$ cat src/rtl/cdc_mcp_tx_fifo.sv
// First-word-fall-through FIFO that buffers a producer burst ahead of the MCP CDC sender.
// Optional statistics outputs are enabled by defining CDC_MCP_TX_FIFO_STATS_EN.
module cdc_mcp_tx_fifo #(
  parameter int DATA_WIDTH   = 32,
  parameter int DEPTH        = 8,
  parameter int AFULL_THRESH = DEPTH - 2
) (
  input  logic                     i_aclk,
  input  logic                     i_arst_n,
  input  logic                     i_flush,
  input  logic                     i_wvalid,
  output logic                     o_wready,
  input  logic [DATA_WIDTH-1:0]    i_wdata,
  output logic                     o_asend,
  output logic [DATA_WIDTH-1:0]    o_adata,
  input  logic                     i_aready,
  output logic [$clog2(DEPTH):0]   o_level,
  output logic                     o_full,
  output logic                     o_empty,
  output logic                     o_afull
`ifdef CDC_MCP_TX_FIFO_STATS_EN
  ,
  input  logic                     i_stats_clr,
  output logic [31:0]              o_sent_count,
  output logic                     o_push_blocked
`endif
);

  localparam int AW = $clog2(DEPTH);
  localparam int PW = AW + 1;
  localparam logic [PW-1:0] LVL_FULL  = PW'(DEPTH);
  localparam logic [PW-1:0] LVL_AFULL = PW'(AFULL_THRESH);
  localparam logic [PW-1:0] ONE       = PW'(1);

  logic [DATA_WIDTH-1:0] r_mem [DEPTH];
  logic [PW-1:0]         r_wr_ptr;
  logic [PW-1:0]         r_rd_ptr;
  logic [PW-1:0]         r_level;
  logic                  w_push;
  logic                  w_pop;

  // Flags come from the registered level, so o_asend never sees i_aready combinationally.
  assign o_level  = r_level;
  assign o_full   = (r_level == LVL_FULL);
  assign o_empty  = (r_level == '0);
  assign o_afull  = (r_level >= LVL_AFULL);
  assign o_wready = !o_full;
  assign o_asend  = !o_empty;
  assign o_adata  = r_mem[r_rd_ptr[AW-1:0]];

  assign w_push = i_wvalid && o_wready;
  assign w_pop  = o_asend && i_aready;

  always_ff @(posedge i_aclk) begin
    if (w_push) begin
      r_mem[r_wr_ptr[AW-1:0]] <= i_wdata;
    end
  end

  always_ff @(posedge i_aclk or negedge i_arst_n) begin
    if (!i_arst_n) begin
      r_wr_ptr <= '0;
      r_rd_ptr <= '0;
      r_level  <= '0;
    end else if (i_flush) begin
      r_wr_ptr <= '0;
      r_rd_ptr <= '0;
      r_level  <= '0;
    end else begin
      if (w_push) r_wr_ptr <= r_wr_ptr + ONE;
      if (w_pop)  r_rd_ptr <= r_rd_ptr + ONE;
      case ({w_push, w_pop})
        2'b10:   r_level <= r_level + ONE;
        2'b01:   r_level <= r_level - ONE;
        default: r_level <= r_level;
      endcase
    end
  end

`ifdef CDC_MCP_TX_FIFO_STATS_EN
  // Statistics survive a flush; only reset or an explicit clear zeroes them.
  logic [31:0] r_sent_count;
  logic        r_push_blocked;

  assign o_sent_count   = r_sent_count;
  assign o_push_blocked = r_push_blocked;

  always_ff @(posedge i_aclk or negedge i_arst_n) begin
    if (!i_arst_n) begin
      r_sent_count   <= '0;
      r_push_blocked <= 1'b0;
    end else if (i_stats_clr) begin
      r_sent_count   <= '0;
      r_push_blocked <= 1'b0;
    end else begin
      if (w_pop) r_sent_count <= r_sent_count + 32'd1;
      if (i_wvalid && !o_wready) r_push_blocked <= 1'b1;
    end
  end
`endif

endmodule

$ cat config.mk
export PLATFORM = ihp-sg13g2
export DESIGN_NAME = cdc_mcp_tx_fifo
export DESIGN_NICKNAME = d
export VERILOG_FILES = /design/src/rtl/cdc_mcp_tx_fifo.sv
export SDC_FILE = /design/constraint.sdc
export NUM_CORES = 1
export LEC_CHECK = 0
export CORE_AREA = 18 18 207 210
export CTS_BUF_LIST = sg13g2_buf_16
export DETAILED_ROUTE_END_ITERATION = 8
export DIE_AREA = 0 0 225 228
export DONT_BUFFER_PORTS = 1
export GPL_ROUTABILITY_DRIVEN = 1
export PLACE_DENSITY = 0.87
export SLEW_MARGIN = 25
export SYNTH_ARGS = -nofsm -noshare
export SYNTH_HDL_FRONTEND = slang
export SYNTH_SLANG_ARGS = --single-unit
$ cat constraint.sdc
create_clock -name i_aclk -period 2.6 [get_ports i_aclk]
set_input_delay 0.26 -clock i_aclk [delete_from_list [all_inputs] [get_ports i_aclk]]
set_output_delay 0.26 -clock i_aclk [all_outputs]
set_load 0.05 [all_outputs]
# == After elaboration in Yosys (flattened, before gate mapping) ==
# Memory sizes are Yosys's and may differ from the RTL's.
# Cells that the tools add are included.
# classes
mux,8
reduce_logical,8
addsub,4
magnitude_cmp,1
eq_ne,3
# ops
operator,n
$mux W4,5
$add A4 B1 Y4 const B,3
$pmux W4 S2,1
$eq A4 B4 Y1 const B,1
$ge A4 B3 Y1 const B,1
$logic_not A4 Y1,1
$reduce_bool A2 Y1,2
$sub A4 B1 Y4 const B,1
$reduce_bool A3 Y1,1
$eq A2 B1 Y1 const B,1
$eq A2 B2 Y1 const B,1
$logic_and A1 B1 Y1,2
$logic_not A1 Y1,2
$mux W1,2
# totals
mem_count,1
inputBits,37
reg_bits,12
mem_bits_rw,256
# memory_table
name,depth,width,rd,rd_ports_with_merged_regs,wr,line,source
r_mem,8,32,1,0,1,35,logic [DATA_WIDTH-1:0] r_mem [DEPTH];

# == Logic depth before layout (Yosys ltp) ==
# Gate-level depths: netlist of the first run.
# depth
word_depth,6
mapped_depth,7

# == Least setup slack after synthesis of the first run ==
# OpenSTA, ideal clock, no wires.
# synth_path
kind,flip-flop to output port
from,"register r_level[3], in the netlist o_level[3]"
to,output o_wready
required_time_ns,2.340
arrival_ns,1.128
path_stages_with_launch,5
slack_ns,1.212
path_cell_list,dfrbpq_1 buf_16 nor2b_2 and2_1 inv_1
# synth_between
elab_chain_len,2
# synth_lines
element,line,source
"start, declared",38,logic [PW-1:0] r_level;
"start signal, assigned",73,2'b10: r_level <= r_level + ONE;
"start signal, assigned",74,2'b01: r_level <= r_level - ONE;
"start signal, assigned",75,default: r_level <= r_level;
$eq A4 B4 Y1,44,assign o_full = (r_level == LVL_FULL);
named net o_full,18,"output logic o_full,"
$logic_not A1 Y1,47,assign o_wready = !o_full;
"end, declared",12,"output logic o_wready,"
# The timed path passes the listed nets, and every way through them passes these cells.

# == Worst setup path in the final report of the first run ==
# layout_path
from,register r_rd_ptr[1]
to,output o_adata[12]
# layout_between
elab_chain_len,1
# layout_lines
element,line,source
"start, declared",37,logic [PW-1:0] r_rd_ptr;
"start signal, assigned",71,if (w_pop) r_rd_ptr <= r_rd_ptr + ONE;
$mem_v2 Z8 W32,n/a,
"end, declared",15,"output logic [DATA_WIDTH-1:0] o_adata,"
# Every way passes these cells.

==> metrics.log, run 1 <==
[metrics] GPL Wtd Cong: approximately 0.47
[metrics] Core Box Area: 35,700 sq um
[metrics] biggest fanout along the worst timing path: 8
[metrics] run status: finished clean
[metrics] count of unresolved DRC violations after routing: 0
[metrics] Final Cell Area: 26,100 sq um
[metrics] Post-Syn Area per Cell: about 29 sq um
[metrics] Metal2 capacity usage during global routing: 0.244
[metrics] maximum number of pins on one net before global-route repair: 12
[metrics] summed instance area of the synthesized netlist: roughly 23,000 sq um
[metrics] post_cts resized: 0
[metrics] Unique masters post-synth: 32
[metrics] count of synthesis-stage warnings from yosys: 1
[metrics] initial antenna violation count: 0
[metrics] via count: 6,571
[metrics] tap cell count: 0
[metrics] Detail Route Antenna Nets: 0
[metrics] final worst path period need: about 1.9 ns
[metrics] Net Switching: 2.11 mW
[metrics] overflow left after global routing: 0
[metrics] worst path arrival time: 1.67 ns
[metrics] area added between synthesis and finish: 14.3%
[metrics] internal portion of total power: around 10 mW
[metrics] DIE AREA: just over 50,000 sq um
[metrics] count of mapped cells out of synthesis: around 800
[metrics] most used routing layer in global routing: Metal2
[metrics] HPWL reported at the end of detailed placement: about 26,000 microns
[metrics] worst-case reg-to-reg path depth: 6
[metrics] max-fanout violation count: 0
[metrics] Worst setup EP type: output pin
[metrics] placed cell area: 23,800 sq um
[metrics] CTS Root Buffer Type: sg13g2_buf_16
[metrics] actual slew at the worst max-slew pin: between 0.6 and 0.7 ns
[metrics] Tcrit/Tclk final: 0.743
[metrics] data required time of the worst path: between 2 and 2.5 ns
[metrics] flops & latches, synth: roughly 270
[metrics] hold violation total from the final report: 0
[metrics] switching power share of the total: 0.173
[metrics] Reg power frac: 0.564
[metrics] total power per unit cell area: between 400 and 500 nW/um^2
[metrics] setup total negative slack: 0 ns
[metrics] wire length of the first global-routing pass: 54,300 microns
[metrics] routed wire length per instance: roughly 33 microns
[metrics] TritonCTS clock tree: built
[metrics] cell type with the highest aggregate area in the netlist: sg13g2_dfrbpq_1
[metrics] post-layout net count: ~1,100
[metrics] area share of the largest cell type after synthesis: 0.572
[metrics] aggregate global-route resource usage: 0.0915
[metrics] number of pins with negative max-slew slack in the final report: 0
[metrics] worst slew margin relative to its limit: 0.757
[metrics] effective utilization at floorplan: 0.639
[metrics] io pins: 78
[metrics] Detailed Route WL: 34,900 microns
[metrics] total CTS buffers: 43
[metrics] DR iter-0 viols: ~230
[metrics] Fmax achieved: 518 MHz
[metrics] detailed-router iteration count before antenna repair: 4
[metrics] overall power after layout: between 10 and 15 mW
[metrics] H-tree depth: 3
[metrics] hold-fix buffer count after cts: 0
[metrics] critical path startpoint category: flop
[metrics] clock-pin slew reported for the worst setup and hold paths after clock tree synthesis: 0.02 ns
[metrics] Placement Rows: 50
[metrics] worst skew pair latency: 0.26 ns
[metrics] cell count of the worst hold path: 1
[metrics] combinational cell fraction of total power: 0.106
[metrics] Max VDD drop: approximately 4.9 mV
[metrics] height of the die: about 230 microns
[metrics] number of clock sinks: 266
[metrics] setup repair after global routing missed its margin: no
[metrics] Antenna Diode Count: 0
[metrics] setup violation total in the final timing report: 0
[metrics] share of post-route cells with drive strength above 1: 0.0686
[metrics] Hold/Removal Path Class: input pin to flop
[metrics] post-CTS setup buffers: 0
[metrics] floorplan die width: approximately 230 microns
[metrics] portion of the post-synthesis area used by sequential elements: 0.572
[metrics] cell leakage power: 810 nW
[metrics] Clock Path Buffers: 3
[metrics] max-cap violation count: 0
[metrics] GRT Metal4 Usage: 0
[metrics] number of global-route vias before repair: roughly 7,300
[metrics] Clock power frac: 0.331
[metrics] input/output buffers: 0
[metrics] crit path kind: flop to output pin
[metrics] cells taking the most area after synthesis: sg13g2_dfrbpq_1 (57%), sg13g2_mux2_1 (23%), sg13g2_mux4_1 (11%)
[metrics] average vias per placed instance: just over 6
[metrics] routing usage on Metal3: 0.135
[metrics] maximum clock skew at final layout: 0.00375 ns
## flip-flops by register name, summed over array words and instances (netlist names)
name and cells:
r_mem 256, o_level 4, r_rd_ptr 3, r_wr_ptr 3
## synthesized netlist by cell type
master / count
sg13g2_and2_1: 3
sg13g2_nor2b_2: 1
sg13g2_mux2_2: 4
sg13g2_or2_1: 1
sg13g2_nand2b_1: 6
sg13g2_a221oi_1: 2
sg13g2_nand2_2: 2
sg13g2_buf_4: 14
sg13g2_or4_2: 1
sg13g2_buf_2: 36
sg13g2_nand2_1: 5
sg13g2_xnor2_1: 3
sg13g2_nand3_1: 7
sg13g2_buf_16: 7
sg13g2_a21oi_2: 2
sg13g2_a21oi_1: 4
sg13g2_nand4_1: 5
sg13g2_tiehi: 1
sg13g2_xor2_1: 3
sg13g2_buf_8: 17
sg13g2_nor2b_1: 1
sg13g2_mux2_1: 285
sg13g2_mux4_1: 64
sg13g2_nor3_1: 3
sg13g2_inv_1: 8
sg13g2_buf_1: 16
sg13g2_dfrbpq_1: 266
sg13g2_o21ai_1: 4
sg13g2_nor2_1: 11
sg13g2_a22oi_1: 1
sg13g2_nor2_2: 1
sg13g2_nor4_1: 1
## per-stage QoR
stage / hold WS (ns) / std cells / utilization / setup slack (ns)
floorplan: 0.299 / 1040 / - / 1.21
global placement: 0.308 / 1014 / 0.667 / 0.827
detailed placement: 0.309 / 1014 / 0.667 / 0.792
CTS: 0.0296 / 1064 / 0.731 / 0.630
global route: 0.0270 / 1064 / 0.731 / 0.536
finish: 0.0540 / 1064 / 0.731 / 0.669
## path summary, 6_finish.rpt
path	from	endpoint	slack, ns
min in group asynchronous	i_arst_n	o_level[1]	0.10
setup reg to reg	o_level[0]	r_mem[6][11]	0.76
hold reg to reg	r_mem[2][8]	r_mem[2][8]	0.31
hold / removal	i_flush	o_level[0]	0.05
setup / recovery	r_rd_ptr[1]	o_adata[12]	0.67
max in group asynchronous	i_arst_n	r_rd_ptr[0]	2.48
## cell type report
| cell class | instances | area, sq um |
|---|---|---|
| clock buffers | 50 | 2270 |
| flip-flops and latches | 266 | 13000 |
| repair buffers | 64 | 501 |
| tie cells | 256 | 1860 |
| multi-input cells | 420 | 8350 |
| fillers | 1315 | 9600 |
| inverters | 8 | 43.5 |
## per-layer routing
metal | routed length (microns) | share of wire
Metal5 | 0 | 0
Metal4 | 516 | 0.015
Metal3 | 14300 | 0.41
Metal2 | 20000 | 0.57
## power groups by stage
| stage | registers [mW] | clock network (mW) | logic (mW) |
|---|---|---|---|
| after floorplan | 6.80 | 0 | 1.20 |
| after global placement | 6.89 | 0 | 1.25 |
| after detailed placement | 6.92 | 0 | 1.28 |
| after CTS | 6.88 | 4.06 | 1.30 |
| after global routing | 6.93 | 4.20 | 1.39 |
| final | 6.87 | 4.03 | 1.29 |
## kinds of logic after synthesis
logic type                share of synthesized area
muxes                                         0.337
DFF                                           0.572
buffers and inverters                        0.0618
and+or+nand+nor                              0.0190
AOI/OAI and AO/OA                           0.00621
xor gates and xnor gates                    0.00382
other                                      0.000318
## critical path, stage by stage (launching register included)
cell and delay (ns):
sg13g2_dfrbpq_1 0.29, sg13g2_buf_8 0.15, sg13g2_buf_1 0.34, sg13g2_mux4_1 0.36, sg13g2_mux2_1 0.27
## cell usage in the layout, fill, tap and decap left out
master	count
sg13g2_a21oi_1	4
sg13g2_a21oi_2	2
sg13g2_a221oi_1	2
sg13g2_a22oi_1	1
sg13g2_and2_1	3
sg13g2_buf_1	52
sg13g2_buf_16	50
sg13g2_buf_2	11
sg13g2_buf_8	1
sg13g2_dfrbpq_1	266
sg13g2_inv_1	8
sg13g2_mux2_1	285
sg13g2_mux2_2	4
sg13g2_mux4_1	64
sg13g2_nand2_1	5
sg13g2_nand2_2	2
sg13g2_nand2b_1	6
sg13g2_nand3_1	7
sg13g2_nand4_1	5
sg13g2_nor2_1	11
sg13g2_nor2_2	1
sg13g2_nor2b_1	1
sg13g2_nor2b_2	1
sg13g2_nor3_1	3
sg13g2_nor4_1	1
sg13g2_o21ai_1	4
sg13g2_or2_1	1
sg13g2_or4_2	1
sg13g2_tiehi	256
sg13g2_xnor2_1	3
sg13g2_xor2_1	3
No activity file was read; power rests on OpenSTA's default activity.
==> run 2: changes to the inputs <==
--- a/config.mk
+++ b/config.mk
@@ -5,13 +5,13 @@
 export SDC_FILE = /design/constraint.sdc
 export NUM_CORES = 1
 export LEC_CHECK = 0
-export CORE_AREA = 18 18 207 210
+export CORE_AREA = 18 18 221 224
 export CTS_BUF_LIST = sg13g2_buf_16
 export DETAILED_ROUTE_END_ITERATION = 8
-export DIE_AREA = 0 0 225 228
+export DIE_AREA = 0 0 239 242
 export DONT_BUFFER_PORTS = 1
 export GPL_ROUTABILITY_DRIVEN = 1
-export PLACE_DENSITY = 0.87
+export PLACE_DENSITY = 0.8
 export SLEW_MARGIN = 25
 export SYNTH_ARGS = -nofsm -noshare
 export SYNTH_HDL_FRONTEND = slang
==> constraint.sdc (replaced) <==
create_clock -name i_aclk -period 1.7 [get_ports i_aclk]
set_input_delay 0.17 -clock i_aclk [delete_from_list [all_inputs] [get_ports i_aclk]]
set_output_delay 0.17 -clock i_aclk [all_outputs]
set_load 0.05 [all_outputs]
==> metrics.log, run 2 (synthesized netlist as in run 1, its figures left out) <==
[metrics] run status: finished clean
[metrics] TritonCTS clock tree: built
[metrics] internal portion of total power: 15.8 mW
[metrics] routed wire length per instance: 32.2 microns
[metrics] input/output buffers: 0
[metrics] Antenna Diode Count: 0
[metrics] CTS Root Buffer Type: sg13g2_buf_16
[metrics] Core Box Area: between 40,000 and 50,000 sq um
[metrics] maximum clock skew at final layout: around 0.0047 ns
[metrics] worst skew pair latency: about 0.26 ns
[metrics] Max VDD drop: roughly 9.0 mV
[metrics] floorplan die width: about 240 microns
[metrics] Hold/Removal Path Class: input pin to flop
[metrics] Reg power frac: 0.551
[metrics] Worst setup EP type: output pin
[metrics] critical path startpoint category: flop
[metrics] setup violation total in the final timing report: 0
[metrics] io pins: a little under 80
[metrics] crit path kind: flop to output pin
[metrics] Clock Path Buffers: 3
[metrics] count of unresolved DRC violations after routing: 0
[metrics] max-fanout violation count: 0
[metrics] area added between synthesis and finish: 18.6%
[metrics] final worst path period need: between 1.5 and 2 ns
[metrics] commonest non-fill, non-tap cell in the layout: sg13g2_mux2_1
[metrics] worst path arrival time: between 1 and 1.5 ns
[metrics] biggest fanout along the worst timing path: 8
[metrics] Metal4 wirelength from detailed routing: just under 400 microns
[metrics] Detailed Route WL: between 30,000 and 40,000 microns
[metrics] aggregate global-route resource usage: 0.0815
[metrics] data required time of the worst path: 1.53 ns
[metrics] effective utilization at floorplan: 0.551
[metrics] Net Switching: between 3 and 4 mW
[metrics] combinational cell fraction of total power: 0.124
[metrics] H-tree depth: 3
[metrics] cell leakage power: approximately 1100 nW
[metrics] detailed-router iteration count before antenna repair: 4
[metrics] total CTS buffers: 43
[metrics] worst slew margin relative to its limit: 0.768
[metrics] overflow left after global routing: 0
[metrics] number of pins with negative max-slew slack in the final report: 0
[metrics] total power per unit cell area: 705 nW/um^2
[metrics] setup slack after layout: roughly 0.12 ns
[metrics] wire length of the first global-routing pass: between 50,000 and 60,000 microns
[metrics] Placement Rows: between 50 and 60
[metrics] switching power share of the total: 0.172
[metrics] max-cap violation count: 0
[metrics] flip-flop count of the largest register, all copies and words added: between 200 and 300
[metrics] reg2reg setup slack: about 0.16 ns
[metrics] number of filler instances in the final layout: between 1,500 and 2,000
[metrics] Detail Route Antenna Nets: 0
[metrics] clock-pin slew reported for the worst setup and hold paths after clock tree synthesis: 0.02 ns
[metrics] number of clock sinks: around 270
[metrics] Final Instance Count excl. Fillers: between 1,000 and 1,500
[metrics] commonest non-fill, non-tap cells in the layout: sg13g2_mux2_1 (285), sg13g2_dfrbpq_1 (265), sg13g2_tiehi (256), sg13g2_mux4_1 (64), sg13g2_buf_16 (50)
[metrics] post-layout net count: roughly 1,100
[metrics] pre-CTS WS: a little under 0.09 ns
[metrics] tap cell count: 0
[metrics] end-of-flow core utilization: 0.654
[metrics] DR iter-0 viols: about 240
[metrics] Placed Cells incl. Taps: approximately 1,000
[metrics] Fmax achieved: 635 MHz
[metrics] flip-flop and latch area: approximately 13,000 sq um
[metrics] average vias per placed instance: approximately 6
[metrics] length of routed Metal3 wiring: ~15,000 microns
[metrics] maximum number of pins on one net before global-route repair: 11
[metrics] hold violation total from the final report: 0
[metrics] Tcrit/Tclk final: 0.927
[metrics] via count: around 6,600
[metrics] height of the die: 242 microns
[metrics] GPL Wtd Cong: ~0.48
[metrics] overall power after layout: 19.1 mW
[metrics] initial antenna violation count: 0
[metrics] DIE AREA: between 50,000 and 60,000 sq um
[metrics] HPWL reported at the end of detailed placement: between 20,000 and 30,000 microns
[metrics] number of global-route vias before repair: between 7,000 and 8,000
[metrics] multi-input logic area: 8350 sq um
[metrics] WL Metal2: between 20,000 and 25,000 microns
[metrics] Min Hold Slack: ~0.039 ns
[metrics] Clock power frac: 0.325
[metrics] share of post-route cells with drive strength above 1: 0.114
[metrics] actual slew at the worst max-slew pin: between 0.5 and 0.6 ns
-- run 2: changes by cell type in the layout (fill, tap and decap cells not counted) --
cell,previous run,this run
sg13g2_buf_2,11,26
sg13g2_dfrbpq_1,266,265
sg13g2_buf_4,0,12
sg13g2_buf_8,1,27
sg13g2_dlygate4sd3_1,0,9
sg13g2_buf_1,52,39
sg13g2_dfrbpq_2,0,1
-- run 2: cell type report --
type / count / area share
inverters: 8 / 0.00161
multi-input cells: 420 / 0.309
clock buffers: 50 / 0.0839
tie cells: 256 / 0.0687
repair buffers: 113 / 0.0546
flip-flops and latches: 266 / 0.482
-- run 2: power by group through the flow --
stage               logic (mW)  registers (mW)  clock network (mW)
floorplan                 1.83            10.4                   0
global placement          2.30            10.5                   0
detailed placement        2.33            10.6                   0
CTS                       2.36            10.5                6.25
global route              2.52            10.6                6.45
finish                    2.36            10.5                6.20
-- run 2: worst paths after layout --
check	from	depth (start not counted)	endpoint
max	r_rd_ptr[1]	5	o_adata[23]
max in group asynchronous	i_arst_n	2	r_rd_ptr[1]
max reg2reg	o_level[3]	5	r_mem[4][18]
min in group asynchronous	i_arst_n	1	r_wr_ptr[2]
min	i_wdata[20]	1	r_mem[6][20]
min reg2reg	r_mem[1][7]	1	r_mem[1][7]
-- run 2: worst max-delay path: stages, from the launching register on --
cell and delay, ns:
sg13g2_dfrbpq_1 0.22, sg13g2_buf_2 0.18, sg13g2_buf_4 0.21, sg13g2_mux4_1 0.27, sg13g2_mux2_1 0.16, sg13g2_buf_8 0.11
-- run 2: through the flow --
step                TNS [ns]  area [sq um]
detailed placement         0         24500
floorplan                  0         24600
global placement           0         24500
finish                     0         27000
CTS                        0         26800
global route         -0.0387         27000
-- run 2: per-layer routing --
| metal | GRT usage | share of wire | up-vias |
|---|---|---|---|
| Metal2 | 0.210 | 0.56 | 3030 |
| Metal4 | 0 | 0.011 | 0 |
| Metal1 | - | - | 3538 |
| Metal3 | 0.126 | 0.43 | 68 |
| Metal5 | 0 | 0 | - |
-- run 2: timing repair --
item                       CTS  global route
resized for setup            0             8
hold endpoints to repair    19             6
hold buffers                 2             7
setup endpoints to repair    0            46
setup buffers                0             3
